File: config.mk
export PLATFORM = asap7
export DESIGN_NAME = fifo_dir_ctrl_flat
export DESIGN_NICKNAME = d
export VERILOG_FILES = /design/src/rtl/fifo_dir_pkg.sv /design/src/rtl/fifo_dir_ctrl_if.sv /design/src/rtl/fifo_dir_ptr.sv /design/src/rtl/fifo_dir_ctrl.sv /design/src/flat_wrapper.sv
export SDC_FILE = /design/constraint.sdc
export NUM_CORES = 1
export LEC_CHECK = 0
export BUFFER_PORTS_ARGS = -buffer_cell BUFx2_ASAP7_75t_R
export CAP_MARGIN = 5
export CORE_ASPECT_RATIO = 2
export CORE_MARGIN = 1
export CORE_UTILIZATION = 45
export CORNER = BC
export CTS_CLUSTER_SIZE = 16
export DETAILED_ROUTE_END_ITERATION = 10
export PLACE_DENSITY_LB_ADDON = 0.08
export SLEW_MARGIN = 15
export SYNTH_ARGS = -nofsm -noshare
export SYNTH_HDL_FRONTEND = slang
export SYNTH_SLANG_ARGS = --single-unit
export TNS_END_PERCENT = 50
File: constraint.sdc
# times in ps, capacitances in fF
create_clock -name clk -period 670 [get_ports clk]
set_input_delay 67 -clock clk [delete_from_list [all_inputs] [get_ports clk]]
set_output_delay 67 -clock clk [all_outputs]
set_load 0.5 [all_outputs]
File: src/rtl/fifo_dir_pkg.sv
// Shared types and constants for the bidirectional FIFO direction controller.
package fifo_dir_pkg;

  typedef enum logic [1:0] {
    ST_AB   = 2'd0,
    ST_BA   = 2'd1,
    ST_TURN = 2'd2
  } state_e;

  localparam logic DIR_AB = 1'b0;
  localparam logic DIR_BA = 1'b1;

  function automatic int unsigned cnt_w(input int unsigned addrsize);
    return addrsize + 1;
  endfunction

endpackage

File: src/rtl/fifo_dir_ctrl_if.sv
// Handshake and memory-port signals for both requester sides of fifo_dir_ctrl.
interface fifo_dir_ctrl_if #(
  parameter int unsigned ADDRSIZE = 4
);
  logic                a_push_req;
  logic                a_push_ack;
  logic                a_rvalid;
  logic                a_pop;
  logic                a_rinc;
  logic [ADDRSIZE-1:0] a_addr;
  logic                b_push_req;
  logic                b_push_ack;
  logic                b_rvalid;
  logic                b_pop;
  logic                b_rinc;
  logic [ADDRSIZE-1:0] b_addr;

  modport master (
    output a_push_req, a_pop, b_push_req, b_pop,
    input  a_push_ack, a_rvalid, a_rinc, a_addr,
    input  b_push_ack, b_rvalid, b_rinc, b_addr
  );

  modport slave (
    input  a_push_req, a_pop, b_push_req, b_pop,
    output a_push_ack, a_rvalid, a_rinc, a_addr,
    output b_push_ack, b_rvalid, b_rinc, b_addr
  );
endinterface

File: src/rtl/fifo_dir_ptr.sv
// Write/read pointers and fill count for the shared FIFO memory.
module fifo_dir_ptr
  import fifo_dir_pkg::*;
#(
  parameter int unsigned ADDRSIZE = 4
) (
  input  logic                         clk,
  input  logic                         rst_n,
  input  logic                         inc,
  input  logic                         dec,
  input  logic                         clr,
  output logic [ADDRSIZE-1:0]          wptr,
  output logic [ADDRSIZE-1:0]          rptr,
  output logic [cnt_w(ADDRSIZE)-1:0]   count,
  output logic                         full,
  output logic                         empty
);
  localparam int unsigned CW = cnt_w(ADDRSIZE);
  localparam logic [CW-1:0] DEPTH = {1'b1, {ADDRSIZE{1'b0}}};

  logic [ADDRSIZE-1:0] wptr_q, wptr_d, rptr_q, rptr_d;
  logic [CW-1:0]       count_q, count_d;

  always_comb begin
    wptr_d  = wptr_q;
    rptr_d  = rptr_q;
    count_d = count_q;
    if (clr) begin
      wptr_d  = '0;
      rptr_d  = '0;
      count_d = '0;
    end else begin
      if (inc) wptr_d = wptr_q + ADDRSIZE'(1);
      if (dec) rptr_d = rptr_q + ADDRSIZE'(1);
      case ({inc, dec})
        2'b10:   count_d = count_q + CW'(1);
        2'b01:   count_d = count_q - CW'(1);
        default: count_d = count_q;
      endcase
    end
  end

  always_ff @(posedge clk) begin
    if (!rst_n) begin
      wptr_q  <= '0;
      rptr_q  <= '0;
      count_q <= '0;
    end else begin
      wptr_q  <= wptr_d;
      rptr_q  <= rptr_d;
      count_q <= count_d;
    end
  end

  assign wptr  = wptr_q;
  assign rptr  = rptr_q;
  assign count = count_q;
  assign full  = (count_q == DEPTH);
  assign empty = (count_q == '0);
endmodule

File: src/rtl/fifo_dir_ctrl.sv
// Direction FSM, burst fairness and port muxing for a bidirectional FIFO memory.
module fifo_dir_ctrl
  import fifo_dir_pkg::*;
#(
  parameter int unsigned ADDRSIZE  = 4,
  parameter int unsigned BURST_MAX = 8
) (
  input  logic                       clk,
  input  logic                       rst_n,
  fifo_dir_ctrl_if.slave             bus,
  output logic                       dir,
  output logic [cnt_w(ADDRSIZE)-1:0] count
);
  localparam logic [7:0] BURST_LIM = 8'(BURST_MAX);

  state_e              state_q, state_d;
  logic                dir_q, dir_d;
  logic [7:0]          burst_q, burst_d;
  logic                inc, dec, clr, full, empty;
  logic [ADDRSIZE-1:0] wptr, rptr;
  logic                snd_is_b, snd_req, oth_req, rcv_pop, at_limit;
  logic                push_acc, pop_acc;

  fifo_dir_ptr #(.ADDRSIZE(ADDRSIZE)) u_ptr (
    .clk   (clk),
    .rst_n (rst_n),
    .inc   (inc),
    .dec   (dec),
    .clr   (clr),
    .wptr  (wptr),
    .rptr  (rptr),
    .count (count),
    .full  (full),
    .empty (empty)
  );

  always_comb begin
    state_d  = state_q;
    dir_d    = dir_q;
    burst_d  = burst_q;
    push_acc = 1'b0;
    pop_acc  = 1'b0;
    clr      = 1'b0;
    snd_is_b = (state_q == ST_BA);
    snd_req  = snd_is_b ? bus.b_push_req : bus.a_push_req;
    oth_req  = snd_is_b ? bus.a_push_req : bus.b_push_req;
    rcv_pop  = snd_is_b ? bus.a_pop      : bus.b_pop;
    at_limit = (burst_q == BURST_LIM);
    if (state_q == ST_TURN) begin
      clr     = 1'b1;
      dir_d   = (dir_q == DIR_AB) ? DIR_BA : DIR_AB;
      state_d = (dir_q == DIR_AB) ? ST_BA : ST_AB;
    end else begin
      // An exhausted burst with the other side waiting holds off the sender
      // so the buffer can drain to empty and the switch can happen.
      push_acc = snd_req & ~full & ~(at_limit & oth_req);
      pop_acc  = rcv_pop & ~empty;
      if (empty & ~push_acc & oth_req & (~snd_req | at_limit)) begin
        state_d = ST_TURN;
        burst_d = '0;
      end else if (push_acc & ~at_limit) begin
        burst_d = burst_q + 8'd1;
      end
    end
    inc = push_acc;
    dec = pop_acc;
  end

  always_ff @(posedge clk) begin
    if (!rst_n) begin
      state_q <= ST_AB;
      dir_q   <= DIR_AB;
      burst_q <= '0;
    end else begin
      state_q <= state_d;
      dir_q   <= dir_d;
      burst_q <= burst_d;
    end
  end

  always_comb begin
    bus.a_push_ack = 1'b0;
    bus.b_push_ack = 1'b0;
    bus.a_rvalid   = 1'b0;
    bus.b_rvalid   = 1'b0;
    bus.a_rinc     = 1'b0;
    bus.b_rinc     = 1'b0;
    bus.a_addr     = '0;
    bus.b_addr     = '0;
    case (state_q)
      ST_AB: begin
        bus.a_push_ack = push_acc;
        bus.a_addr     = wptr;
        bus.b_addr     = rptr;
        bus.b_rvalid   = ~empty;
        bus.b_rinc     = pop_acc;
      end
      ST_BA: begin
        bus.b_push_ack = push_acc;
        bus.b_addr     = wptr;
        bus.a_addr     = rptr;
        bus.a_rvalid   = ~empty;
        bus.a_rinc     = pop_acc;
      end
      default: ;
    endcase
  end

  assign dir = dir_q;
endmodule

File: src/flat_wrapper.sv
// flat-port wrapper written by rule: the top's interface ports become plain ports
module fifo_dir_ctrl_flat import fifo_dir_pkg::*;
#(
  parameter int unsigned ADDRSIZE  = 4,
  parameter int unsigned BURST_MAX = 8
)
  (clk, rst_n, dir, count, bus_a_push_req, bus_a_pop, bus_b_push_req, bus_b_pop, bus_a_push_ack, bus_a_rvalid, bus_a_rinc, bus_a_addr, bus_b_push_ack, bus_b_rvalid, bus_b_rinc, bus_b_addr);
  fifo_dir_ctrl_if #(.ADDRSIZE(ADDRSIZE)) bus_i ();
  input  logic clk;
  input  logic rst_n;
  output logic dir;
  output logic [cnt_w(ADDRSIZE)-1:0] count;
  input wire logic [$bits(bus_i.a_push_req)-1:0] bus_a_push_req;
  input wire logic [$bits(bus_i.a_pop)-1:0] bus_a_pop;
  input wire logic [$bits(bus_i.b_push_req)-1:0] bus_b_push_req;
  input wire logic [$bits(bus_i.b_pop)-1:0] bus_b_pop;
  output wire logic [$bits(bus_i.a_push_ack)-1:0] bus_a_push_ack;
  output wire logic [$bits(bus_i.a_rvalid)-1:0] bus_a_rvalid;
  output wire logic [$bits(bus_i.a_rinc)-1:0] bus_a_rinc;
  output wire logic [$bits(bus_i.a_addr)-1:0] bus_a_addr;
  output wire logic [$bits(bus_i.b_push_ack)-1:0] bus_b_push_ack;
  output wire logic [$bits(bus_i.b_rvalid)-1:0] bus_b_rvalid;
  output wire logic [$bits(bus_i.b_rinc)-1:0] bus_b_rinc;
  output wire logic [$bits(bus_i.b_addr)-1:0] bus_b_addr;
  assign bus_i.a_push_req = bus_a_push_req;
  assign bus_i.a_pop = bus_a_pop;
  assign bus_i.b_push_req = bus_b_push_req;
  assign bus_i.b_pop = bus_b_pop;
  assign bus_a_push_ack = bus_i.a_push_ack;
  assign bus_a_rvalid = bus_i.a_rvalid;
  assign bus_a_rinc = bus_i.a_rinc;
  assign bus_a_addr = bus_i.a_addr;
  assign bus_b_push_ack = bus_i.b_push_ack;
  assign bus_b_rvalid = bus_i.b_rvalid;
  assign bus_b_rinc = bus_i.b_rinc;
  assign bus_b_addr = bus_i.b_addr;
  fifo_dir_ctrl #(.ADDRSIZE(ADDRSIZE), .BURST_MAX(BURST_MAX)) u_core (.clk(clk), .rst_n(rst_n), .bus(bus_i), .dir(dir), .count(count));
endmodule
==> Yosys cells after proc, flatten, opt, wreduce, memory -nomap -nowiden <==
Index checks and enable logic that the tools add are counted.
{ "totals": {"regBits": 24, "inputBits": 6, "output_inout_bits": 20, "elab_cells": 62} }
{ "op_classes": {"addsub": 5, "n_eq_ne": 6, "muxes": 21, "bitwise": 17, "n_reduce_logical": 7} }
{ "op_table": {"columns": ["op", "n"], "rows": [
  ["2-to-1 mux 8 bit", 2],
  ["case mux 4 bit (2 select lines)", 2],
  ["2-to-1 mux 1 bit", 14],
  ["case mux 5 bit (2 select lines)", 1],
  ["adder 4 x 1 -> 4 bit (second input constant)", 2],
  ["adder 8 x 1 -> 8 bit (second input constant)", 1],
  ["AND 1 bit", 8],
  ["equality test 8 x 4 -> 1 bit (second input constant)", 1],
  ["inverter 1 bit", 8],
  ["nonzero test 2 bit", 3],
  ["adder 5 x 1 -> 5 bit (second input constant)", 1],
  ["equality test 5 bit (second input constant)", 1],
  ["zero test 5 bit", 1],
  ["subtractor 5 x 1 -> 5 bit (second input constant)", 1],
  ["equality test 2 x 1 -> 1 bit (second input constant)", 2],
  ["equality test 2 bit (second input constant)", 2],
  ["2-to-1 mux 2 bit", 2],
  ["zero test 2 bit", 1],
  ["AND reduction 2 bit", 1],
  ["OR reduction 2 bit", 1],
  ["OR 1 bit", 1]
]} }

==> Depth between registers and ports, before layout <==
Gate-level depths: netlist (run 1).
{ "logic_depth": {"depth_word": 11, "depth_mapped": 14, "depth_no_buf": 12} }

==> By module <==
A second synthesis (run 1) with hierarchy kept.
{ "unflattened": {"cells_unflattened": 218, "hier_area_um2": 24.494} }
{ "modules_own_cells": {"columns": ["mod", "instances", "cells_each", "area_each_um2"], "rows": [
  ["fifo_dir_ctrl", 1, 131, 13.749],
  ["fifo_dir_ptr", 1, 87, 10.745]
]} }

==> Worst setup path after synthesis (run 1) <==
OpenSTA, ideal clock, no wires.
{ "synth_path": {"kind": "reg-to-reg", "startpoint": "reg u_core.burst_q[0]", "endpoint": "reg u_core.u_ptr.count_q[3] (netlist: u_core.u_ptr.count[3])", "setup_ps": 15.0, "t_arrival_ps": 276.6, "path_slack_ps": 378.4, "path_stages_with_launch": 15, "path_buffers": 2, "period_less_slack_ps": 291.6, "cell_sequence": "DFFHQNx1 BUFx6f AND4x1 AND5x2 OAI21x1 AO21x1 BUFx6f INVx4 FAx1 INVx1 FAx1 INVx1 AND4x1 AO21x1 AO21x2"} }
{ "synth_between": {"elab_chain_len": 7} }
{ "synth_rtl": {"columns": ["item", "line_no", "text"], "rows": [
  ["start: declaration", "fifo_dir_ctrl.sv:18", "logic [7:0] burst_q, burst_d;"],
  ["start signal: assignment", "fifo_dir_ctrl.sv:77", "burst_q <= burst_d;"],
  ["equality test 8 x 4 -> 1 bit (*)", "fifo_dir_ctrl.sv:48", "at_limit = (burst_q == BURST_LIM);"],
  ["AND 1 bit (*)", "fifo_dir_ctrl.sv:56", "push_acc = snd_req & ~full & ~(at_limit & oth_req);"],
  ["inverter 1 bit (*)", "fifo_dir_ctrl.sv:56", null],
  ["AND 1 bit (*)", "fifo_dir_ctrl.sv:56", null],
  ["2-to-1 mux 1 bit (*)", "fifo_dir_ctrl.sv:49", "if (state_q == ST_TURN) begin"],
  ["equality test 2 x 1 -> 1 bit / equality test 2 bit (equally long branches)", "fifo_dir_ptr.sv:35", "case ({inc, dec})"],
  ["case mux 5 bit (2 select lines) / nonzero test 2 bit (equally long branches)", null, null],
  ["end signal: assignment", "fifo_dir_ptr.sv:51", "count_q <= count_d;"],
  ["end: declaration", "fifo_dir_ptr.sv:22", "logic [CW-1:0] count_q, count_d;"]
]} }
Every way passes the cells marked *; elsewhere a longest branch is shown, timed or not.
A chain may end at the register's enable or synchronous reset.

==> Worst setup path in the final report (run 1) <==
{ "layout_path": {"startpoint": "reg u_core.state_q[0]", "endpoint": "reg u_core.u_ptr.count_q[2] (netlist: u_core.u_ptr.count[2])"} }
{ "layout_between": {"elab_chain_len": 8} }
{ "layout_rtl": {"columns": ["item", "line_no", "text"], "rows": [
  ["start: declaration", "fifo_dir_ctrl.sv:16", "state_e state_q, state_d;"],
  ["start signal: assignment", "fifo_dir_ctrl.sv:75", "state_q <= state_d;"],
  ["equality test 2 x 1 -> 1 bit", "fifo_dir_ctrl.sv:44", "snd_is_b = (state_q == ST_BA);"],
  ["2-to-1 mux 1 bit", "fifo_dir_ctrl.sv:46", "oth_req = snd_is_b ? bus.a_push_req : bus.b_push_req;"],
  ["AND 1 bit", "fifo_dir_ctrl.sv:56", null],
  ["inverter 1 bit", "fifo_dir_ctrl.sv:56", null],
  ["AND 1 bit", "fifo_dir_ctrl.sv:56", null],
  ["2-to-1 mux 1 bit", "fifo_dir_ctrl.sv:49", null],
  ["equality test 2 x 1 -> 1 bit / equality test 2 bit (equally long branches)", "fifo_dir_ptr.sv:35", null],
  ["case mux 5 bit (2 select lines) / nonzero test 2 bit (equally long branches)", null, null]
]} }
Parallel ways exist; a longest one is shown, timed or not.

==> results of run 1 <==
[power groups by stage]
| stage | Clock (W) | Combinational (W) | Sequential, W |
|---|---|---|---|
| after floorplan | 0 | 0.000153 | 0.0000858 |
| after global placement | 0 | 0.000169 | 0.0000974 |
| after detailed placement | 0 | 0.000170 | 0.0000976 |
| after CTS | 0.0000253 | 0.000171 | 0.0000953 |
| after global routing | 0.0000267 | 0.000179 | 0.0000966 |
| final | 0.0000248 | 0.000170 | 0.0000950 |
[Yosys cell counts, types with 3 or more instances]
cell and number:
NAND2x1 16, AND3x1 19, OR3x1 6, AO21x1 12, OA21x2 9, BUFx2 5
AND2x2 17, XNOR2x2 9, AND4x1 8, OA211x2 13, INVx1 27, DFFHQNx1 24
OR2x2 3
[flip-flops by register name (all words and copies together) (netlist names)]
name	flops
u_core.burst_q	8
u_core.dir	1
u_core.u_ptr.count	5
u_core.u_ptr.wptr	4
u_core.u_ptr.rptr	4
u_core.state_q	2
[through the flow]
step	setup slack, ps	cell area [µm²]
2_1_floorplan	378.4	23.68
6_report	299.7	27.06
3_3_place_gp	311.3	26.77
3_5_place_dp	303.0	26.77
5_1_grt	286.1	27.06
4_1_cts	302.5	27.06
[cell usage in the layout (no fill, tap or decap), types with 3 or more instances in the layout]
master	instances
NAND2x1	16
AND2x2	17
XNOR2x2	9
AND3x1	19
OA211x2	13
BUFx2	28
AND4x1	8
AO21x1	12
DFFHQNx1	24
OR3x1	6
OR2x2	3
OA21x2	9
INVx1	27
[kinds of logic after synthesis]
logic type | after synthesis | share of synthesized area
AO/OA/AOI/OAI | 44 | 0.2063
XOR/XNOR | 10 | 0.06835
adder cells (fa/ha/maj) | 2 | 0.01724
buffers and inverters | 39 | 0.09667
flip-flops | 24 | 0.2956
AND/OR/NAND/NOR | 79 | 0.3159
[worst paths after layout]
kind                            slack, ps                                 end
worst max-delay path                  300  u_core.u_ptr.count[2]$_SDFFE_PP0P_
worst min register to register         55  u_core.u_ptr.count[0]$_SDFFE_PP0P_
worst min-delay path                   53      u_core.burst_q[6]$_SDFFE_PN0P_
worst max register to register        300  u_core.u_ptr.count[2]$_SDFFE_PP0P_
[routing by layer]
metal	up-vias	global-route usage	wire length [µm]
M1	714	-	-
M2	917	0.1179	151
M3	50	0.1635	273
M4	12	0.01645	21
M5	0	0.01724	12
M6	0	0	0
M7	-	0	0
[critical path, delay by kind of cell, from the launching register on]
family	cells	cell delay, ps
buffers and inverters	4	69
and+or+nand+nor	1	31
DFF	1	100
adders and majority gates	2	65
AOI/OAI and AO/OA	4	92
[cell type report]
class | count | area (µm²) | share of cell area
clock buffers | 3 | 0.2187 | 0.008082
clock inverters | 1 | 0.07290 | 0.002694
inverters | 30 | 1.400 | 0.05172
multi-input cells | 135 | 14.39 | 0.5318
flip-flops and latches | 24 | 6.998 | 0.2586
well taps | 74 | 2.158 | 0.07974
repair buffers | 25 | 1.823 | 0.06735
==> results_dict.tcl, run 1 <==
set metrics [dict create \
    core_um2 50.71 \
    pin_count 26 \
    pwr-share-clk 0.086 \
    grt_pass1_wl_um 755 \
    path_clk_slew_ps 33 \
    syn-num-nets 206 \
    reg2reg_from "u_core.state_q[0]$_SDFFE_PN0P_" \
    overflow 0 \
    die_w_um 7.129 \
    ctsLongestPathBuffers 2 \
    drive_gt1_frac 0.4083 \
    maxSlewHeadroom 0.5168 \
    yosysWarnings 1 \
    syn_inst 198 \
    status "complete, no violations" \
    rsz0062_at_grt "no" \
    p_leak_nw 17.61 \
    finalClockSkew_ps 3.213 \
    route.antenna.remaining_nets 0 \
    crit_arrival_ps 400 \
    root_buffer "BUFx2" \
    fillers 301 \
    dp_hpwl_um 376.9 \
    cp-end-kind "register" \
    crit_top_cell "AO21x1" \
    synthTopCellsByArea "DFFHQNx1 30%, AND3x1 7.0%, OA211x2 6.4%" \
    seqPwrFrac 0.328 \
    die_y_um 12.26 \
    powerDensity_nw_per_um2 10700 \
    fin_util 0.5336 \
    cts_tree "built" \
    total_switching_power_w 0.0001177 \
    cp.required_ps 699 \
    critPathMaxFanout 24 \
    tns_ps 0 \
    place_inst 288 \
    criticalPathCategory "reg -> reg" \
    routed_wl_um 459 \
    rows 37 \
    floorplan.die_area_um2 87.39 \
    ys_async_sr_fraction 0 \
    gp_congestion 0.5100 \
    fin_cells 292 \
    ir_worst_vdd_v 0.003372 \
    fin_nets 227 \
    hold_path.startpoint "rst_n" \
    drcViolationCount 0 \
    vias 1693 \
    post-route-period-util 0.5527 \
    cts.repair.resized 0 \
    wl_per_cell_um 1.572 \
    numPortBuffers 25 \
    slowest_stage "DFFHQNx1" \
    synth_area_leader_cell "DFFHQNx1" \
    start_kind "register" \
    start_util 0.4669 \
    hold_viol 0 \
    fin_crit_ps 370.3 \
    combPwrFrac 0.586 \
    cts_setup_buffers 0 \
    finalSetupViolations 0 \
    grt_pass1_vias 1734 \
    r2r_cells 11 \
    switching_share 0.4067 \
    ys.flop_type "DFFHQNx1" \
    postSynthAreaPerCell_um2 0.1196 \
    ys_seq_area_frac 0.2956 \
    worstHoldPathType "in -> reg" \
    syn_area_um2 23.68 \
    internal-power_w 0.0001718 \
    cts_max_level 1 \
    fmax_mhz 2700 \
    synth-seq-cells 24 \
    ys_types 34 \
    cp_slowest_stage_delay_ps 100 \
    numCtsBuffers 3 \
    firstDrtPassIters 4 \
    grt_max_degree 25 \
    netlist.area_leader.share 0.2956 \
    holdPathStages 2 \
    slew_viol_final 0 \
    crit_start "u_core.state_q[0]$_SDFFE_PN0P_" \
    drt-vias-per-instance 5.798 \
    fin_hold_ws_ps 52.90 \
    cp_cell_sequence "INVx3, AO21x1, AND3x1, AO21x1, INVx4, FAx1, INVx1, FAx1, INVx1, AO21x1, OA211x2" \
    track_usage 0.06654 \
    tightest_slew_ps 154.6 \
    clk_latency_ps 37 \
    antenna_cells 0 \
    drv_cap 0 \
    area_delta_synth_final_pct 14.29 \
    clock-sinks 24 \
    drt_iter0_drc 31 \
    p_total_w 0.0002895 \
    cts_hold_buf 0 \
]
No activity file was read; power rests on OpenSTA's default activity.
==> inputs of run 2 (changes only) <==
Clock period 670 ps to 310 ps, I/O delays scaled along.
==> results_dict.tcl, run 2 (synthesized netlist as in run 1, its figures left out) <==
set metrics [dict create \
    status "complete, no violations" \
    hold_viol 0 \
    cp_slowest_stage_delay_ps 62 \
    grt_pass1_wl_um 812 \
    fin_crit_ps 290.9 \
    drive_gt1_frac 0.4292 \
    cpLargestDelayFamily "simple AND/OR/NAND/NOR gates" \
    die_y_um 12.26 \
    hold_end "u_core.burst_q[6]$_SDFFE_PN0P_" \
    floorplan.die_area_um2 87.39 \
    crit_arrival_ps 322 \
    regMostFlops "u_core.burst_q" \
    total_switching_power_w 0.0002593 \
    dpl_worst_slack_ps 19.79 \
    rows 37 \
    fillers 316 \
    cts_setup_buffers 0 \
    clock-sinks 24 \
    grt_max_degree 18 \
    vias 1795 \
    wl_per_cell_um 1.613 \
    numCtsBuffers 3 \
    ff2ff_setup_slack_ps 19 \
    combPwrFrac 0.621 \
    setup_slack_ps 19.09 \
    root_buffer "BUFx2" \
    fin_nets 235 \
    seqPwrFrac 0.294 \
    p_leak_nw 18.60 \
    maxSlewHeadroom 0.8383 \
    dr_wl_m4_um 24 \
    ir_worst_vdd_v 0.008335 \
    powerDensity_nw_per_um2 23050 \
    cts_max_level 1 \
    cp_num_buf_inv 4 \
    slew_viol_final 0 \
    cts_hold_buf 0 \
    dr_wl_m3_um 294 \
    largest_register_ffs 8 \
    wl_m2_um 146 \
    critPathMaxFanout 8 \
    final_cell_mix "28 x BUFx2, 27 x INVx1, 24 x DFFHQNx1" \
    fmax_mhz 3438 \
    die_w_um 7.129 \
    tns_ps 0 \
    clk_latency_ps 38 \
    holdPathStages 2 \
    start_kind "register" \
    dp_hpwl_um 402.8 \
    drt_iter0_drc 44 \
    switching_share 0.4053 \
    cp-end-kind "register" \
    hold_path.startpoint "rst_n" \
    place_inst 296 \
    fin_cells 300 \
    internal-power_w 0.0003805 \
    pin_count 26 \
    r2r_end "u_core.u_ptr.count[3]$_SDFFE_PP0P_" \
    finalSetupViolations 0 \
    gp_congestion 0.5365 \
    r2r_cells 12 \
    firstDrtPassIters 3 \
    path_clk_slew_ps 32 \
    cp.required_ps 341 \
    post-route-period-util 0.9384 \
    slowest_stage "DFFHQNx1" \
    tightest_slew_ps 51.73 \
    area_delta_synth_final_pct 17.24 \
    rsz0062_at_grt "no" \
    grt_pass1_vias 1819 \
    ctsLongestPathBuffers 2 \
    final_common_cell "BUFx2" \
    start_util 0.4669 \
    criticalPathCategory "reg -> reg" \
    route.antenna.remaining_nets 0 \
    finalClockSkew_ps 3.369 \
    drv_cap 0 \
    overflow 0 \
    worstHoldPathType "in -> reg" \
    antenna_cells 0 \
    track_usage 0.07174 \
    drcViolationCount 0 \
    reg2reg_from "u_core.state_q[1]$_SDFFE_PN0P_" \
    drt-vias-per-instance 5.983 \
    cts.repair.resized 0 \
    cts_tree "built" \
    pwr-share-clk 0.085 \
    numPortBuffers 25 \
    core_um2 50.71 \
    cp_cell_sequence "INVx2, OR3x1, AND3x1, AO21x1, INVx4, FAx1, INVx1, FAx1, INVx1, AND4x1, AO21x1, AO21x2" \
    routed_wl_um 484 \
]
==> run 2: stage by stage <==
step           hold WS (ps)  total power (W)  utilization  instance area [µm²]
5_1_grt               15.33        0.0006658       0.5474                27.76
2_1_floorplan         45.60        0.0005165            -                23.68
6_report              15.54        0.0006398       0.5474                27.76
3_3_place_gp          53.05        0.0005883       0.5417                27.47
4_1_cts               15.20        0.0006422       0.5474                27.76
3_5_place_dp          53.42        0.0005903       0.5417                27.47
==> run 2: area by class of cell <==
cell class              count  area, µm²  area share
clock buffers               3     0.2187    0.007878
clock inverters             1    0.07290    0.002626
inverters                  30      1.400     0.05042
multi-input cells         135      14.39      0.5184
flip-flops and latches     24      6.998      0.2521
well taps                  74      2.158     0.07773
repair buffers             33      2.522     0.09086
==> run 2: per-layer routing <==
| metal | GRT usage | part of all wire |
|---|---|---|
| M2 | 0.1249 | 0.30 |
| M3 | 0.1750 | 0.61 |
| M4 | 0.01306 | 0.050 |
| M5 | 0.02703 | 0.037 |
| M6 | 0 | 0 |
| M7 | 0 | 0 |
==> run 2: power groups by stage <==
stage	sequential (W)	combinational [W]	clock [W]
after floorplan	0.000186	0.000331	0
after global routing	0.000190	0.000418	0.0000579
final	0.000188	0.000397	0.0000546
after detailed placement	0.000193	0.000397	0
after global placement	0.000193	0.000396	0
after CTS	0.000188	0.000399	0.0000554
==> run 2: worst max path at each step <==
stage / start / end / slack, ps / cells after the start
after floorplan: u_core.burst_q[0]$_SDFFE_PN0P_ / u_core.u_ptr.count[3]$_SDFFE_PP0P_ / 18 / 14
after global placement: u_core.state_q[1]$_SDFFE_PN0P_ / u_core.u_ptr.count[3]$_SDFFE_PP0P_ / 25 / 12
after detailed placement: u_core.state_q[1]$_SDFFE_PN0P_ / u_core.u_ptr.count[3]$_SDFFE_PP0P_ / 20 / 12
after CTS: u_core.state_q[1]$_SDFFE_PN0P_ / u_core.u_ptr.count[3]$_SDFFE_PP0P_ / 19 / 12
after global routing: u_core.state_q[1]$_SDFFE_PN0P_ / u_core.u_ptr.count[3]$_SDFFE_PP0P_ / 5 / 12
final: u_core.state_q[1]$_SDFFE_PN0P_ / u_core.u_ptr.count[3]$_SDFFE_PP0P_ / 19 / 12
